`config.mk`:
```
export PLATFORM = asap7
export DESIGN_NAME = pipemdu_flat
export DESIGN_NICKNAME = d
export VERILOG_FILES = /design/src/rtl/pipemdu_if.sv /design/src/rtl/pipemdu.sv /design/src/flat_wrapper.sv
export SDC_FILE = /design/constraint.sdc
export NUM_CORES = 1
export LEC_CHECK = 0
export ABC_CLOCK_PERIOD_IN_PS = 1720
export BUFFER_PORTS_ARGS = -buffer_cell BUFx2_ASAP7_75t_R
export CORE_UTILIZATION = 30
export CORNER = WC
export CTS_CLUSTER_SIZE = 14
export DETAILED_ROUTE_END_ITERATION = 10
export PLACE_DENSITY = 0.53
export SLEW_MARGIN = 10
export SYNTH_ARGS = -nofsm -noshare
export SYNTH_HDL_FRONTEND = slang
export SYNTH_SLANG_ARGS = --single-unit
export TNS_END_PERCENT = 30
```
`constraint.sdc`:
```
# times in ps, capacitances in fF
create_clock -name clock -period 1720 [get_ports clock]
set_clock_uncertainty 20 [all_clocks]
set_input_delay 516 -clock clock [delete_from_list [all_inputs] [get_ports clock]]
set_output_delay 516 -clock clock [all_outputs]
set_load 0.5 [all_outputs]
```
`src/rtl/pipemdu_if.sv`:
```
// Issue/result bundle between the EXE stage and the multiply/divide unit.
// The EXE stage drives operations; the unit returns busy/done and HI/LO.
interface pipemdu_if;
    logic        start;
    logic [2:0]  op;
    logic [31:0] a;
    logic [31:0] b;
    logic        busy;
    logic        done;
    logic [31:0] hi;
    logic [31:0] lo;

    modport master (
        output start, op, a, b,
        input  busy, done, hi, lo
    );

    modport slave (
        input  start, op, a, b,
        output busy, done, hi, lo
    );
endinterface

```
`src/rtl/pipemdu.sv`:
```
// Iterative 32-bit multiply/divide unit with HI/LO registers.
// Shift-add multiply and restoring divide, one bit per cycle.
module pipemdu (
    input  logic     clock,
    input  logic     resetn,
    pipemdu_if.slave mdu
);
    typedef enum logic [1:0] {IDLE, CALC, FIX} state_e;

    state_e      state_q;
    logic [5:0]  cnt_q;
    logic [63:0] acc_q;
    logic [31:0] opnd_q;
    logic        is_div_q;
    logic        neg_q;
    logic        rneg_q;
    logic        dz_q;
    logic        busy_q;
    logic        done_q;
    logic [31:0] hi_q;
    logic [31:0] lo_q;

    logic        sgn;
    logic        a_neg;
    logic        b_neg;
    logic [31:0] a_abs;
    logic [31:0] b_abs;
    logic        calc_op;
    logic        mthi_op;
    logic        mtlo_op;

    assign sgn     = ~mdu.op[0];
    assign a_neg   = sgn & mdu.a[31];
    assign b_neg   = sgn & mdu.b[31];
    assign a_abs   = a_neg ? -mdu.a : mdu.a;
    assign b_abs   = b_neg ? -mdu.b : mdu.b;
    assign calc_op = ~mdu.op[2];
    assign mthi_op = mdu.op == 3'b100;
    assign mtlo_op = mdu.op == 3'b101;

    // Multiply step: acc holds {partial product, remaining multiplier}
    logic [32:0] msum_d;
    logic [63:0] mul_d;
    assign msum_d = {1'b0, acc_q[63:32]}
                  + (acc_q[0] ? {1'b0, opnd_q} : 33'd0);
    assign mul_d  = {msum_d, acc_q[31:1]};

    // Divide step: acc holds {partial remainder, dividend/quotient}
    logic [32:0] dshift_d;
    logic [32:0] dtrial_d;
    logic [63:0] div_d;
    assign dshift_d = {acc_q[63:32], acc_q[31]};
    assign dtrial_d = dshift_d - {1'b0, opnd_q};
    assign div_d    = dtrial_d[32]
                    ? {dshift_d[31:0], acc_q[30:0], 1'b0}
                    : {dtrial_d[31:0], acc_q[30:0], 1'b1};

    logic [63:0] prod_fix;
    logic [31:0] quo_fix;
    logic [31:0] rem_fix;
    assign prod_fix = neg_q ? -acc_q : acc_q;
    assign quo_fix  = neg_q ? -acc_q[31:0] : acc_q[31:0];
    assign rem_fix  = rneg_q ? -acc_q[63:32] : acc_q[63:32];

    always_ff @(posedge clock or negedge resetn) begin
        if (!resetn) begin
            state_q  <= IDLE;
            cnt_q    <= 6'd0;
            acc_q    <= 64'd0;
            opnd_q   <= 32'd0;
            is_div_q <= 1'b0;
            neg_q    <= 1'b0;
            rneg_q   <= 1'b0;
            dz_q     <= 1'b0;
            busy_q   <= 1'b0;
            done_q   <= 1'b0;
            hi_q     <= 32'd0;
            lo_q     <= 32'd0;
        end else begin
            done_q <= 1'b0;
            unique case (state_q)
                IDLE: begin
                    if (mdu.start) begin
                        unique case (1'b1)
                            calc_op: begin
                                acc_q    <= {32'd0, mdu.op[1] ? a_abs : b_abs};
                                opnd_q   <= mdu.op[1] ? b_abs : a_abs;
                                is_div_q <= mdu.op[1];
                                neg_q    <= a_neg ^ b_neg;
                                rneg_q   <= a_neg;
                                dz_q     <= mdu.b == 32'd0;
                                cnt_q    <= 6'd0;
                                busy_q   <= 1'b1;
                                state_q  <= CALC;
                            end
                            mthi_op: hi_q <= mdu.a;
                            mtlo_op: lo_q <= mdu.a;
                            default: ;
                        endcase
                    end
                end
                CALC: begin
                    acc_q <= is_div_q ? div_d : mul_d;
                    cnt_q <= cnt_q + 6'd1;
                    if (cnt_q == 6'd31) state_q <= FIX;
                end
                FIX: begin
                    if (is_div_q) begin
                        lo_q <= dz_q ? 32'hFFFF_FFFF : quo_fix;
                        hi_q <= rem_fix;
                    end else begin
                        hi_q <= prod_fix[63:32];
                        lo_q <= prod_fix[31:0];
                    end
                    busy_q  <= 1'b0;
                    done_q  <= 1'b1;
                    state_q <= IDLE;
                end
                default: state_q <= IDLE;
            endcase
        end
    end

    assign mdu.busy = busy_q;
    assign mdu.done = done_q;
    assign mdu.hi   = hi_q;
    assign mdu.lo   = lo_q;
endmodule

```
`src/flat_wrapper.sv`:
```
// flat-port wrapper written by rule: the top's interface ports become plain ports
module pipemdu_flat 
  (clock, resetn, mdu_start, mdu_op, mdu_a, mdu_b, mdu_busy, mdu_done, mdu_hi, mdu_lo);
  pipemdu_if mdu_i ();
  input  logic clock;
  input  logic resetn;
  input wire logic [$bits(mdu_i.start)-1:0] mdu_start;
  input wire logic [$bits(mdu_i.op)-1:0] mdu_op;
  input wire logic [$bits(mdu_i.a)-1:0] mdu_a;
  input wire logic [$bits(mdu_i.b)-1:0] mdu_b;
  output wire logic [$bits(mdu_i.busy)-1:0] mdu_busy;
  output wire logic [$bits(mdu_i.done)-1:0] mdu_done;
  output wire logic [$bits(mdu_i.hi)-1:0] mdu_hi;
  output wire logic [$bits(mdu_i.lo)-1:0] mdu_lo;
  assign mdu_i.start = mdu_start;
  assign mdu_i.op = mdu_op;
  assign mdu_i.a = mdu_a;
  assign mdu_i.b = mdu_b;
  assign mdu_busy = mdu_i.busy;
  assign mdu_done = mdu_i.done;
  assign mdu_hi = mdu_i.hi;
  assign mdu_lo = mdu_i.lo;
  pipemdu u_core (.clock(clock), .resetn(resetn), .mdu(mdu_i));
endmodule
```
# [Word level (Yosys, flattened, before mapping)]
# Cells that the tools add are included.
# Widths: inputs -> output; s select.
[totals] ff_bits=174 in_bits=70 out_inout_bits=66 word_cells=78
[op_classes] add_sub_neg=8 eq_ne=10 muxes=33 bitwise=5 reduce_logical=10
[op_table] cell="$mux 32" n=14
[op_table] cell="$mux 64" n=5
[op_table] cell="$neg 32->32" n=4
[op_table] cell="$pmux 32 s2" n=2
[op_table] cell="$pmux 64 s2" n=1
[op_table] cell="$neg 64->64" n=1
[op_table] cell="$add 32x33->33" n=1
[op_table] cell="$sub 33x32->33" n=1
[op_table] cell="$logic_not 32->1" n=1
[op_table] cell="$reduce_and 3->1" n=6
[op_table] cell="$mux 6" n=2
[op_table] cell="$pmux 6 s2" n=1
[op_table] cell="$add 6x1->6 const B" n=1
[op_table] cell="$eq 3x3->1 const B" n=2
[op_table] cell="$eq 6x5->1 const B" n=1
[op_table] cell="$mux 2" n=3
[op_table] cell="$ne 2x1->1 const B" n=3
[op_table] cell="$ne 2x2->1 const B" n=2
[op_table] cell="$pmux 2 s2" n=1
[op_table] cell="$reduce_bool 2->1" n=2
[op_table] cell="$mux 1" n=3
[op_table] cell="$and 1x1->1" n=2
[op_table] cell="$eq 2x1->1 const B" n=1
[op_table] cell="$eq 2x2->1 const B" n=1
[op_table] cell="other kinds (4)" n=5

# [Depth between registers and ports, before layout]
# Gate-level depths: netlist (run 1).
[logic_depth] ltp_word=7 ltp_mapped=20 depth_no_buf=13

# [Least setup slack after synthesis (run 1)]
# No wires, ideal clock.
[synth_timing] path_type="input to register" from="input port mdu_a[0]" to="register u_core.opnd_q[30]" setup_time_ps=12.0 arrival_ps=1184.3 t_required_ps=1688.0 path_slack_ps=503.8 stages=12 path_buffers=1 cell_sequence="OR5x1 -> OR5x1 -> OR4x1 -> OR3x1 -> OR4x1 -> BUFx3 -> OR4x1 -> OR2x2 -> NAND2x1 -> XNOR2x2 -> OA211x2 -> AO21x2"
[synth_via] elab_chain_cells=3
[synth_rtl] element="from (decl)" line="flat_wrapper.sv:9" text="input wire logic [$bits(mdu_i.a)-1:0] mdu_a;"
[synth_rtl] element="$neg 32->32" line="pipemdu.sv:35" text="assign a_abs = a_neg ? -mdu.a : mdu.a;"
[synth_rtl] element="$mux 32" line="pipemdu.sv:35"
[synth_rtl] element="$mux 32" line="pipemdu.sv:87" text="opnd_q <= mdu.op[1] ? b_abs : a_abs;"
[synth_rtl] element="to (signal assigned)" line="pipemdu.sv:87"
[synth_rtl] element="to (decl)" line="pipemdu.sv:13" text="logic [31:0] opnd_q;"
# No other way between the ends.
# A chain may end at the register's enable or synchronous reset.

# [Worst setup path after layout (run 1)]
[layout_timing] from="input port mdu_a[1]" to="register u_core.opnd_q[30]"
# The elaborated chain is that of the path after synthesis.

==> results of run 1 <==
==> state kept, by name, summed over array words and instances, names as in the netlist <==
register,flops
u_core.is_div_q,1
u_core.acc_q,64
u_core.mdu.done,1
u_core.rneg_q,1
u_core.cnt_q,6
u_core.state_q,2
u_core.neg_q,1
u_core.mdu.hi,32
u_core.mdu.busy,1
u_core.dz_q,1
u_core.mdu.lo,32
u_core.opnd_q,32
==> synth_stat cells (6+ instances only) <==
cell type    instances
OAI21x1             36
XNOR2x2            202
NOR2x1             123
AOI21x1             45
AO32x1              53
MAJx2               48
AO22x1              12
AOI211x1             8
BUFx2              184
OR2x2               46
OR4x1               16
AO21x1             283
AND4x1              29
AND3x1              71
OA211x2             62
AO221x1             22
NAND2x1            100
OA22x2              31
OA21x2             138
OAI22x1              6
NAND3x1              6
INVx1              173
AO222x2              8
DFFASRHQNx1        174
AND5x1              11
OR3x1               64
AND2x2             175
XOR2x2              63
==> critical path, cell delays in order <==
cell and delay (ps):
BUFx2 35, OR5x1 92, OR5x1 104, OR4x1 76
OR3x1 60, OR4x1 107, OR4x1 80, OR2x2 47
NAND2x1 22, XNOR2x2 63, OA211x2 49, AO21x2 41
==> logic make-up (layout without fill, tap and decap cells) <==
| group | Yosys count | after routing | share of synthesized area, % |
|---|---|---|---|
| buffers and inverters | 362 | 375 | 7.787 |
| adders and majority gates | 50 | 50 | 2.447 |
| and+or+nand+nor | 645 | 645 | 21.14 |
| xor gates and xnor gates | 269 | 269 | 15.76 |
| AOI/OAI and AO/OA | 726 | 726 | 28.78 |
| DFF | 174 | 174 | 24.06 |
| other | 1 | 174 | 0.01596 |
==> stage by stage <==
| step | cell area (sq um) | worst slack (ps) | power (W) | utilization [%] | cells |
|---|---|---|---|---|---|
| 6_report | 297.9 | 500.4 | 0.001262 | 32.93 | 2691 |
| 3_5_place_dp | 288.8 | 400.9 | 0.001144 | 31.93 | 2659 |
| 3_3_place_gp | 288.8 | 404.7 | 0.001140 | 31.93 | 2659 |
| 4_1_cts | 297.9 | 518.4 | 0.001257 | 32.93 | 2691 |
| 2_1_floorplan | 281.7 | 503.8 | 0.001017 | - | 2400 |
| 5_1_grt | 297.9 | 498.5 | 0.001306 | 32.93 | 2691 |
==> area by class of cell <==
class	instances	area (sq um)	share of cell area, %
Tap cell	278	8.106	2.721
Inverter	176	7.815	2.623
Sequential cell	174	65.96	22.14
Timing Repair Buffer	167	12.55	4.214
Clock buffer	17	5.307	1.782
Clock inverter	15	3.747	1.258
Tie cell	174	7.611	2.555
Multi-Input combinational cell	1690	186.8	62.70
==> routing by layer <==
layer | track usage, % | wire (microns) | vias up
M3 | 18.75 | 4053 | 1622
M1 | - | - | 7867
M7 | 0 | 0 | -
M5 | 1.957 | 192 | 4
M4 | 3.908 | 1138 | 148
M2 | 24.61 | 3510 | 13070
M6 | 0 | 6 | 0
==> where the power goes <==
part / switching [W] / internal [W]
Clock: 0.0000523 / 0.0000589
Combinational: 0.000394 / 0.000495
Sequential: 0.0000893 / 0.000169
Total: 0.000536 / 0.000723
==> worst min path at each step <==
stage	end	from	slack (ps)
2_1_floorplan	u_core.mdu.hi[18]$_DFFE_PN0P_	u_core.mdu.hi[18]$_DFFE_PN0P_	61
3_3_place_gp	u_core.mdu.hi[2]$_DFFE_PN0P_	u_core.mdu.hi[2]$_DFFE_PN0P_	65
3_5_place_dp	u_core.mdu.hi[18]$_DFFE_PN0P_	u_core.mdu.hi[18]$_DFFE_PN0P_	66
4_1_cts	u_core.mdu.hi[18]$_DFFE_PN0P_	u_core.mdu.hi[18]$_DFFE_PN0P_	65
5_1_grt	u_core.mdu.hi[18]$_DFFE_PN0P_	u_core.mdu.hi[18]$_DFFE_PN0P_	68
6_report	u_core.mdu.hi[2]$_DFFE_PN0P_	u_core.mdu.hi[2]$_DFFE_PN0P_	65
==> cells in the final DEF (no fill, tap or decap), types with 16 or more instances in the layout <==
cell	n
BUFx2	159
AO32x1	53
OR3x1	64
AOI21x1	45
OA21x2	138
MAJx2	48
BUFx16f	16
AO21x1	282
NAND2x1	100
OA211x2	62
AND3x1	71
OR4x1	16
INVx1	169
AND2x2	175
XOR2x2	63
NOR2x1	123
AO221x1	21
AND4x1	29
TIEHIx1	174
DFFASRHQNx1	174
OR2x2	46
OA22x2	31
XNOR2x2	202
OAI21x1	36
==> results.md, run 1 <==
- Clock sink total: 174
- Max FO, Critical Path: 10
- CP Launch Type: input pin
- Vias in the first global route: 19.14k
- Setup violators final: 0
- Worst Tran Pin Value: 297.1 ps
- Die height: 32.23 microns
- DR pass1 iterations: 4
- Total number of vias: 22.71k
- Max Clk Rate: 0.8200 GHz
- Relative slew slack: 7.144%
- Distinct cell type count of the synthesized netlist: 43
- Worst R2R Start: u_core.acc_q[44]$_DFFE_PN0P_
- Syn. warnings: 1
- Final cycle utilization of the critical path: 70.90%
- Status: complete, no violations
- Crit path launch: mdu_a[1]
- Postcts setup bufs: 0
- Final hold violation count: 0
- Initial drt markers: 643
- Post-cts hold buffer count: 0
- Standard-cell rows: 111
- Num CTS Buffers: 17
- WS Path Type: input pin to register
- Area growth, synth to finish: 8.676%
- Synth Instances: 2227
- Reg-to-reg slack, setup: 729 ps
- Buffers on Ports: 135
- Dominant cells by area after synthesis: DFFASRHQNx1 (24%), XNOR2x2 (12%), AO21x1 (9.0%)
- Reg2reg path depth: 11
- CTS tree: done
- Die area: 0.001039 sq mm
- Number of gates resized after cts: 0
- HP Class: register to register
- Core Footprint: 904.7 sq um
- Asr flop ratio synth: 100.0%
- Clock Pin Slew Worst Setup and Hold Paths: 23 ps
- Nets: 2472
- Crit path time final: 1220 ps
- Io pins: 136
- Pleak: 2939 nW
- Post-synth top area share: 24.06%
- Avg Inst Size Synth: 0.1231 sq um
- Hold slack: 64.71 ps
- Worst skew pair latency: 123 ps
- Synthesized area: 274.1 sq um
- Final Max Tran Viols: 0
- Antenna-violating nets left: 0
- Critical R2R Capture: u_core.acc_q[57]$_DFFE_PN0P_
- Initial core utilization: 30.30%
- Hold path depth: 1
- Setup TNS Final: 0 ps
- Layout cell share with drive strength beyond 1: 41.28%
- GPL Wtd Cong: 0.6351
- Largest net degree at the start of global routing: 69
- PD cells: 4236 mW/mm^2
- Total GRT Usage: 10.04%
- Synth Flop Type: DFFASRHQNx1
- Max_cap viols: 0
- WL final: 8.901 mm
- Worst setup endpoint: u_core.opnd_q[30]$_DFFE_PN0P_
- First-pass GRT wire length: 12.52 mm
- HPWL after detailed placement: 6.859 mm
- Critical path required time: 1799 ps
- FF+latch count, synth: 174
- Fill count: 4333
- Seq/Total Area, Yosys: 24.06%
- RSZ-0062 raised after global routing: no
- Remaining Overflow, GRT: 0
- CTS root buf: BUFx8
- Antenna cell count: 0
- Maximum VDD drop: 1.237 mV
- DR WL/cell: 3.308 microns
- Post-route DRC: 0
- CP endpoint kind: register
- H-tree levels: 4
- Yosys top cell by area: DFFASRHQNx1
- CP arrival: 1299 ps
- Vias per cell: 8.440
- CTS max path bufs: 2
- Die W: 32.23 microns
(Power assumes the default switching activity.)
==> run 2, diff against run 1 <==
- ABC_AREA: unset -> 1
- ABC_CLOCK_PERIOD_IN_PS: 1720 -> 1100
- PLACE_DENSITY: 0.53 -> 0.55
- clock period: 1720 -> 1100 ps (I/O delays scaled with it)
==> run 2 against run 1 <==
Against the previous run: die area grew 16%; combinational power up 45%; final cell count rose by 27%; register-to-register slack worse by 490 ps; clock-buffer cell count is 2 higher; synthesized area rose by 18%; sequential power rose by 41%; via count increased by 18%; sequential share of layout area fell by 3.1 points; flip-flop and latch count is the same; critical endpoint is now u_core.acc_q[57]$_DFFE_PN0P_; utilization down 0.48 points.
==> results.md, run 2 <==
- Number of gates resized after cts: 0 (unchanged)
- Worst Tran Pin Value: 260.0 ps (was 297.1 ps)
- Wl on M2: 4.078 mm (was 3.510 mm)
- Initial drt markers: 410 (was 643)
- Antenna cell count: 0 (unchanged)
- Post-synth top area share: 20.47% (was 24.06%)
- Maximum VDD drop: 2.106 mV (was 1.237 mV)
- Distinct cell type count of the synthesized netlist: 44 (was 43)
- Reg-to-reg slack, setup: 236 ps (was 729 ps)
- Relative slew slack: 18.75% (was 7.144%)
- PD cells: 5246 mW/mm^2 (was 4236 mW/mm^2)
- HP Class: register to register (unchanged)
- WS Path Type: register to register (was input pin to register)
- Final Max Tran Viols: 0 (unchanged)
- Syn. warnings: 1 (unchanged)
- Dominant cells by area after synthesis: DFFASRHQNx1 (20%), AOI21x1 (9.2%), NOR2x1 (8.7%) (was DFFASRHQNx1 (24%), XNOR2x2 (12%), AO21x1 (9.0%))
- Num CTS Buffers: 17 (unchanged)
- Setup TNS Final: 0 ps (unchanged)
- Status: complete, no violations (unchanged)
- Avg Inst Size Synth: 0.1118 sq um (was 0.1231 sq um)
- HPWL after detailed placement: 8.448 mm (was 6.859 mm)
- Placed insts: 3381 (was 2659)
- Antenna-violating nets left: 0 (unchanged)
- Sequential power share: 20.0% (was 20.5%)
- Clock Pin Slew Worst Setup and Hold Paths: 25 ps (was 23 ps)
- Top-count cell post-synth: INVx1 (was AO21x1)
- GPL Wtd Cong: 0.6380 (was 0.6351)
- Vias per cell: 7.824 (was 8.440)
- Comb power frac: 71.1% (was 70.6%)
- H-tree levels: 4 (unchanged)
- CP Launch Type: register (was input pin)
- Synthesized area: 322.3 sq um (was 274.1 sq um)
- Most common cell after layout, fill and taps aside: INVx1 (was AO21x1)
- CP arrival: 922 ps (was 1299 ps)
- Most frequent cells in the layout: INVx1 (431), NOR2x1 (322), NAND2x1 (282) (was AO21x1 (282), XNOR2x2 (202), AND2x2 (175))
- Buffers on Ports: 135 (unchanged)
- CP endpoint kind: register (unchanged)
- Worst path top cell family by delay: compound AO/OA/AOI/OAI gates (was simple AND/OR/NAND/NOR gates)
- Synth Flop Type: DFFASRHQNx1 (unchanged)
- Seq/Total Area, Yosys: 20.47% (was 24.06%)
- Yosys top cell by area: DFFASRHQNx1 (unchanged)
- Post-route DRC: 0 (unchanged)
- Critical path required time: 1158 ps (was 1799 ps)
- M4 WL: 969 microns (was 1.138 mm)
- Standard-cell rows: 121 (was 111)
- Clk pwr share: 8.9% (was 8.8%)
- RSZ-0062 raised after global routing: no (unchanged)
- Max FFs per register: 64 (unchanged)
- Core Footprint: 0.001069 sq mm (was 904.7 sq um)
- Worst skew pair latency: 128 ps (was 123 ps)
- DR pass1 iterations: 3 (was 4)
- Vias in the first global route: 22.63k (was 19.14k)
- Postcts setup bufs: 0 (unchanged)
- Most frequent cells after synthesis: INVx1 (439), NOR2x1 (322), NAND2x1 (282) (was AO21x1 (283), XNOR2x2 (202), BUFx2 (184))
- Crit-path cells: BUFx3, NOR2x1, NAND2x2, FAx1, AOI211x1, NOR2x1, AOI21x1, OAI21x1, NAND2x1, INVx1, OAI21x1, AOI21x1, AOI21x1, OAI21x1 (was BUFx2, OR5x1, OR5x1, OR4x1, OR3x1, OR4x1, OR4x1, OR2x2, NAND2x1, XNOR2x2, OA211x2, AO21x2)
- Setup violators final: 0 (unchanged)
- Switching share of power: 52.74% (was 42.47%)
- Fin worst setup slack: 235.9 ps (was 500.4 ps)
- Total number of vias: 26.71k (was 22.71k)
- Die W: 34.78 microns (was 32.23 microns)
- Crit path time final: 864.1 ps
- M3 Routed Length: 5.259 mm (was 4.053 mm)
- First-pass GRT wire length: 14.75 mm (was 12.52 mm)
- CTS tree: done (unchanged)
- Max_cap viols: 0 (unchanged)
- Post-cts hold buffer count: 0 (unchanged)
- DR WL/cell: 3.064 microns (was 3.308 microns)
- Die area: 0.001209 sq mm (was 0.001039 sq mm)
- CTS max path bufs: 2 (unchanged)
- Synth Instances: 2882 (was 2227)
- Internal: 0.0008567 W (was 0.0007230 W)
- Pleak: 3342 nW (was 2939 nW)
- Largest reg by FF count: u_core.acc_q (unchanged)
- Asr flop ratio synth: 100.0% (unchanged)
- WL final: 10.46 mm (was 8.901 mm)
- Die height: 34.78 microns (was 32.23 microns)
- Largest net degree at the start of global routing: 81 (was 69)
- Initial core utilization: 30.14% (was 30.30%)
- Psw: 0.0009597 W (was 0.0005358 W)
- Layout cell share with drive strength beyond 1: 21.22% (was 41.28%)
- Nets: 3170 (was 2472)
- Final hold violation count: 0 (unchanged)
- Clock sink total: 174 (unchanged)
- Remaining Overflow, GRT: 0 (unchanged)
- FF+latch count, synth: 174 (unchanged)
- Total GRT Usage: 10.13% (was 10.04%)
- Final cycle utilization of the critical path: 78.55%
- Max FO, Critical Path: 46 (was 10)
- Slowest cell on crit path: DFFASRHQNx1 (was OR4x1)
- Max Clk Rate: 1.157 GHz
- Io pins: 136 (unchanged)
- Crit path buf inv count: 2 (was 1)
- Area growth, synth to finish: 7.632% (was 8.676%)
- Critical path's largest stage delay: 126 ps (was 107 ps)
- Non-filler instance count after layout: 3413 (was 2691)
- CTS root buf: BUFx8 (unchanged)
- Worst slack, placed: 201.1 ps (was 400.9 ps)
-- run 2: metal layers --
layer | part of all wire, % | GRT usage [%] | up-vias
M1 | - | - | 9643
M2 | 39 | 23.93 | 15330
M3 | 50 | 21.05 | 1596
M4 | 9.3 | 2.745 | 138
M5 | 1.4 | 1.356 | 0
M6 | 0 | 0 | 0
M7 | 0 | 0 | -
-- run 2: power by group through the flow --
stage	Sequential [W]	Clock [W]	Combinational (W)
after CTS	0.000363	0.000162	0.00129
after global routing	0.000369	0.000168	0.00135
after global placement	0.000365	0	0.00128
after detailed placement	0.000365	0	0.00128
after floorplan	0.000297	0	0.00117
final	0.000365	0.000161	0.00129
-- run 2: final cells by class --
type	instances	area (sq um)
clock buffer	19	5.453
clock inverter	12	2.070
fill	5416	722.2
inverter	454	20.27
multi-input combinational	2108	223.5
sequential	174	65.96
tap	303	8.835
tie	174	7.611
timing repair buffer	169	13.19
-- run 2: final timing paths --
check                                              start                             to  cells past startpoint
setup / recovery             u_core.acc_q[0]$_DFFE_PN0P_   u_core.acc_q[57]$_DFFE_PN0P_                     14
hold / removal             u_core.mdu.lo[17]$_DFFE_PN0P_  u_core.mdu.lo[17]$_DFFE_PN0P_                      1
setup reg to reg             u_core.acc_q[0]$_DFFE_PN0P_   u_core.acc_q[57]$_DFFE_PN0P_                     14
hold reg to reg            u_core.mdu.lo[17]$_DFFE_PN0P_  u_core.mdu.lo[17]$_DFFE_PN0P_                      1
max in group asynchronous                         resetn  u_core.mdu.lo[24]$_DFFE_PN0P_                      2
min in group asynchronous                         resetn    u_core.cnt_q[3]$_DFFE_PN0P_                      1
-- run 2: cell families (layout without fill, tap and decap cells) --
group | count (synthesis) | count (layout) | synth area share [%]
compound gates | 976 | 976 | 33.28
xor+xnor | 134 | 134 | 6.732
fa+ha+maj | 5 | 5 | 0.2488
buf+inv | 599 | 654 | 10.17
flops | 174 | 174 | 20.47
other cells | 1 | 174 | 0.01357
simple gates | 993 | 993 | 29.09
-- run 2: stage by stage --
stage	hold slack, ps	utilization (%)	power [W]	instance area (sq um)
after floorplan	60.18	-	0.001465	329.8
final	63.19	32.45	0.001820	346.9
after global placement	63.67	31.70	0.001646	338.9
after CTS	64.41	32.40	0.001812	346.4
after detailed placement	64.29	31.70	0.001649	338.9
after global routing	66.26	32.45	0.001887	346.9
==> run 3, diff against run 2 <==
- ABC_AREA: 1 -> 0
- ABC_CLOCK_PERIOD_IN_PS: 1100 -> 870
- PLACE_DENSITY: 0.55 -> 0.53
- clock period: 1100 -> 870 ps (I/O delays scaled with it)
==> run 3 against run 2 <==
Against the previous run: global-route usage rose by 0.24 points; die area fell by 14%; first-iteration DRC count grew 60%; register-to-register slack lost 200 ps; critical path type is now input pin to register; flip-flop and latch count stayed put; critical path depth fell by 1; clock power increased by 32%; worst setup slack got worse by 220 ps; sequential share of layout area rose by 2.5 points; design area decreased by 12%; largest power group unchanged.
==> results.md, run 3 (synthesis gave the netlist of run 1 again) <==
- Status: complete, no violations (unchanged)
- Maximum VDD drop: 2.343 mV (was 2.106 mV)
- PD cells: 8241 mW/mm^2 (was 5246 mW/mm^2)
- Total GRT Usage: 10.37% (was 10.13%)
- Relative slew slack: 16.57% (was 18.75%)
- H-tree levels: 4 (unchanged)
- Sequential power share: 18.9% (was 20.0%)
- Initial drt markers: 656 (was 410)
- Max FO, Critical Path: 5 (was 46)
- Max_cap viols: 0 (unchanged)
- CP Launch Type: input pin (was register)
- Largest net degree at the start of global routing: 66 (was 81)
- Initial core utilization: 30.30% (was 30.14%)
- Die W: 32.23 microns (was 34.78 microns)
- DR WL/cell: 3.270 microns (was 3.064 microns)
- Fin worst setup slack: 15.34 ps (was 235.9 ps)
- Crit path launch: mdu_a[4] (was u_core.acc_q[0]$_DFFE_PN0P_)
- Most common cell after layout, fill and taps aside: AO21x1 (was INVx1)
- Max Clk Rate: 1.170 GHz
- Nets: 2584 (was 3170)
- Clk pwr share: 8.4% (was 8.9%)
- Final cycle utilization of the critical path: 98.24%
- Worst slack, placed: -94.42 ps (was 201.1 ps)
- Worst R2R Start: u_core.acc_q[0]$_DFFE_PN0P_ (unchanged)
- DR pass1 iterations: 4 (was 3)
- WL final: 9.165 mm (was 10.46 mm)
- First-pass GRT wire length: 12.95 mm (was 14.75 mm)
- Vias in the first global route: 19.91k (was 22.63k)
- CP arrival: 908 ps (was 922 ps)
- HPWL after detailed placement: 7.157 mm (was 8.448 mm)
- CTS tree: done (unchanged)
- Antenna cell count: 0 (unchanged)
- Clock Pin Slew Worst Setup and Hold Paths: 21 ps (was 25 ps)
- CTS max path bufs: 2 (unchanged)
- Antenna-violating nets left: 0 (unchanged)
- Number of gates resized after cts: 0 (unchanged)
- HP Class: register to register (unchanged)
- Psw: 0.001069 W (was 0.0009597 W)
- Crit path time final: 854.7 ps
- Post-route DRC: 0 (unchanged)
- Core Footprint: 904.7 sq um (was 0.001069 sq mm)
- Max FFs per register: 64 (unchanged)
- Total power: 0.002524 W (was 0.001820 W)
- WS Path Type: input pin to register (was register to register)
- Critical path required time: 923 ps (was 1158 ps)
- Buffers on Ports: 135 (unchanged)
- Internal: 0.001452 W (was 0.0008567 W)
- CTS root buf: BUFx8 (unchanged)
- Comb power frac: 72.7% (was 71.1%)
- Hold path depth: 1 (unchanged)
- Postcts setup bufs: 0 (unchanged)
- Worst skew pair latency: 124 ps (was 128 ps)
- Die height: 32.23 microns (was 34.78 microns)
- Worst Tran Pin Value: 267.0 ps (was 260.0 ps)
- Share of the core filled with cells: 33.86% (was 32.45%)
- GPL Wtd Cong: 0.6141 (was 0.6380)
- CP endpoint kind: register (unchanged)
- Largest reg by FF count: u_core.acc_q (unchanged)
- Area growth, synth to finish: 11.74% (was 7.632%)
- Worst hold start: u_core.mdu.hi[6]$_DFFE_PN0P_ (was u_core.mdu.lo[17]$_DFFE_PN0P_)
- Io pins: 136 (unchanged)
- Final hold violation count: 0 (unchanged)
- Remaining Overflow, GRT: 0 (unchanged)
- Clock sink total: 174 (unchanged)
- Standard-cell rows: 111 (was 121)
- Setup violators final: 0 (unchanged)
- Total number of vias: 23.16k (was 26.71k)
- Num CTS Buffers: 17 (unchanged)
- Vias per cell: 8.261 (was 7.824)
- Post-cts hold buffer count: 0 (unchanged)
- Reg2reg path depth: 12 (was 14)
- Switching share of power: 42.34% (was 52.74%)
- Most frequent cells in the layout: AO21x1 (282), BUFx2 (252), XNOR2x2 (202) (was INVx1 (431), NOR2x1 (322), NAND2x1 (282))
- Pleak: 3087 nW (was 3342 nW)
- RSZ-0062 raised after global routing: no (unchanged)
- Final Max Tran Viols: 0 (unchanged)
- Die area: 0.001039 sq mm (was 0.001209 sq mm)
- Layout cell share with drive strength beyond 1: 43.88% (was 21.22%)
## run 3: changes by cell type in the layout (fill, tap and decap cells not counted), sizes merged, moves of 45 or more
cell / change
AND2: +46
AO32: +46
AOI21: -208
BUF: +109
INV: -280
MAJ: +45
NAND2: -202
NOR2: -205
OA211: +62
OAI21: -203
XNOR2: +164
## run 3: final timing paths
kind	to	slack, ps
min in group asynchronous	u_core.cnt_q[2]$_DFFE_PN0P_	124
min reg2reg	u_core.mdu.hi[6]$_DFFE_PN0P_	63
max	u_core.acc_q[19]$_DFFE_PN0P_	15
max reg2reg	u_core.mdu.hi[11]$_DFFE_PN0P_	32
min	u_core.mdu.hi[6]$_DFFE_PN0P_	63
max in group asynchronous	u_core.acc_q[58]$_DFFE_PN0P_	481
## run 3: worst max-delay path: stages
cell and delay (ps):
BUFx2 26, OR5x1 81, OR5x1 81, OR4x1 64, OR3x1 50, OR4x1 79
BUFx2 51, OR3x1 45, AND2x2 33, XNOR2x1 34, AO21x1 32, AO32x1 48
AOI21x1 21
## run 3: area by class of cell
cell class | instances | area (sq um)
tie | 174 | 7.611
sequential | 174 | 65.96
clock inverter | 14 | 3.266
multi-input combinational | 1690 | 186.8
inverter | 176 | 7.815
fill | 4350 | 598.4
tap | 278 | 8.106
timing repair buffer | 279 | 21.36
clock buffer | 18 | 5.380
## run 3: power by group through the flow
stage | sequential, W | combinational (W) | clock, W
floorplan | 0.000402 | 0.00162 | 0
global placement | 0.000478 | 0.00181 | 0
detailed placement | 0.000479 | 0.00182 | 0
CTS | 0.000476 | 0.00182 | 0.000214
global route | 0.000485 | 0.00190 | 0.000221
finish | 0.000477 | 0.00183 | 0.000212
## run 3: metrics by stage
step / TNS (ps) / hold WS [ps] / cell area (sq um) / std cells
3_3_place_gp: -1699 / 64.37 / 297.6 / 2771
3_5_place_dp: -1878 / 64.69 / 297.6 / 2771
4_1_cts: 0 / 64.54 / 306.3 / 2803
6_report: 0 / 62.82 / 306.3 / 2803
2_1_floorplan: -335.3 / 60.67 / 282.5 / 2400
5_1_grt: 0 / 67.21 / 306.3 / 2803
## run 3: metal layers
metal	track usage, %	vias up	wire length [microns]	part of all wire, %
M4	3.528	158	1089	12
M7	0.08556	-	9	0.098
M6	0	2	0	0
M2	25.45	13260	3639	40
M1	-	8092	-	-
M5	2.061	4	209	2.3
M3	19.64	1643	4217	46
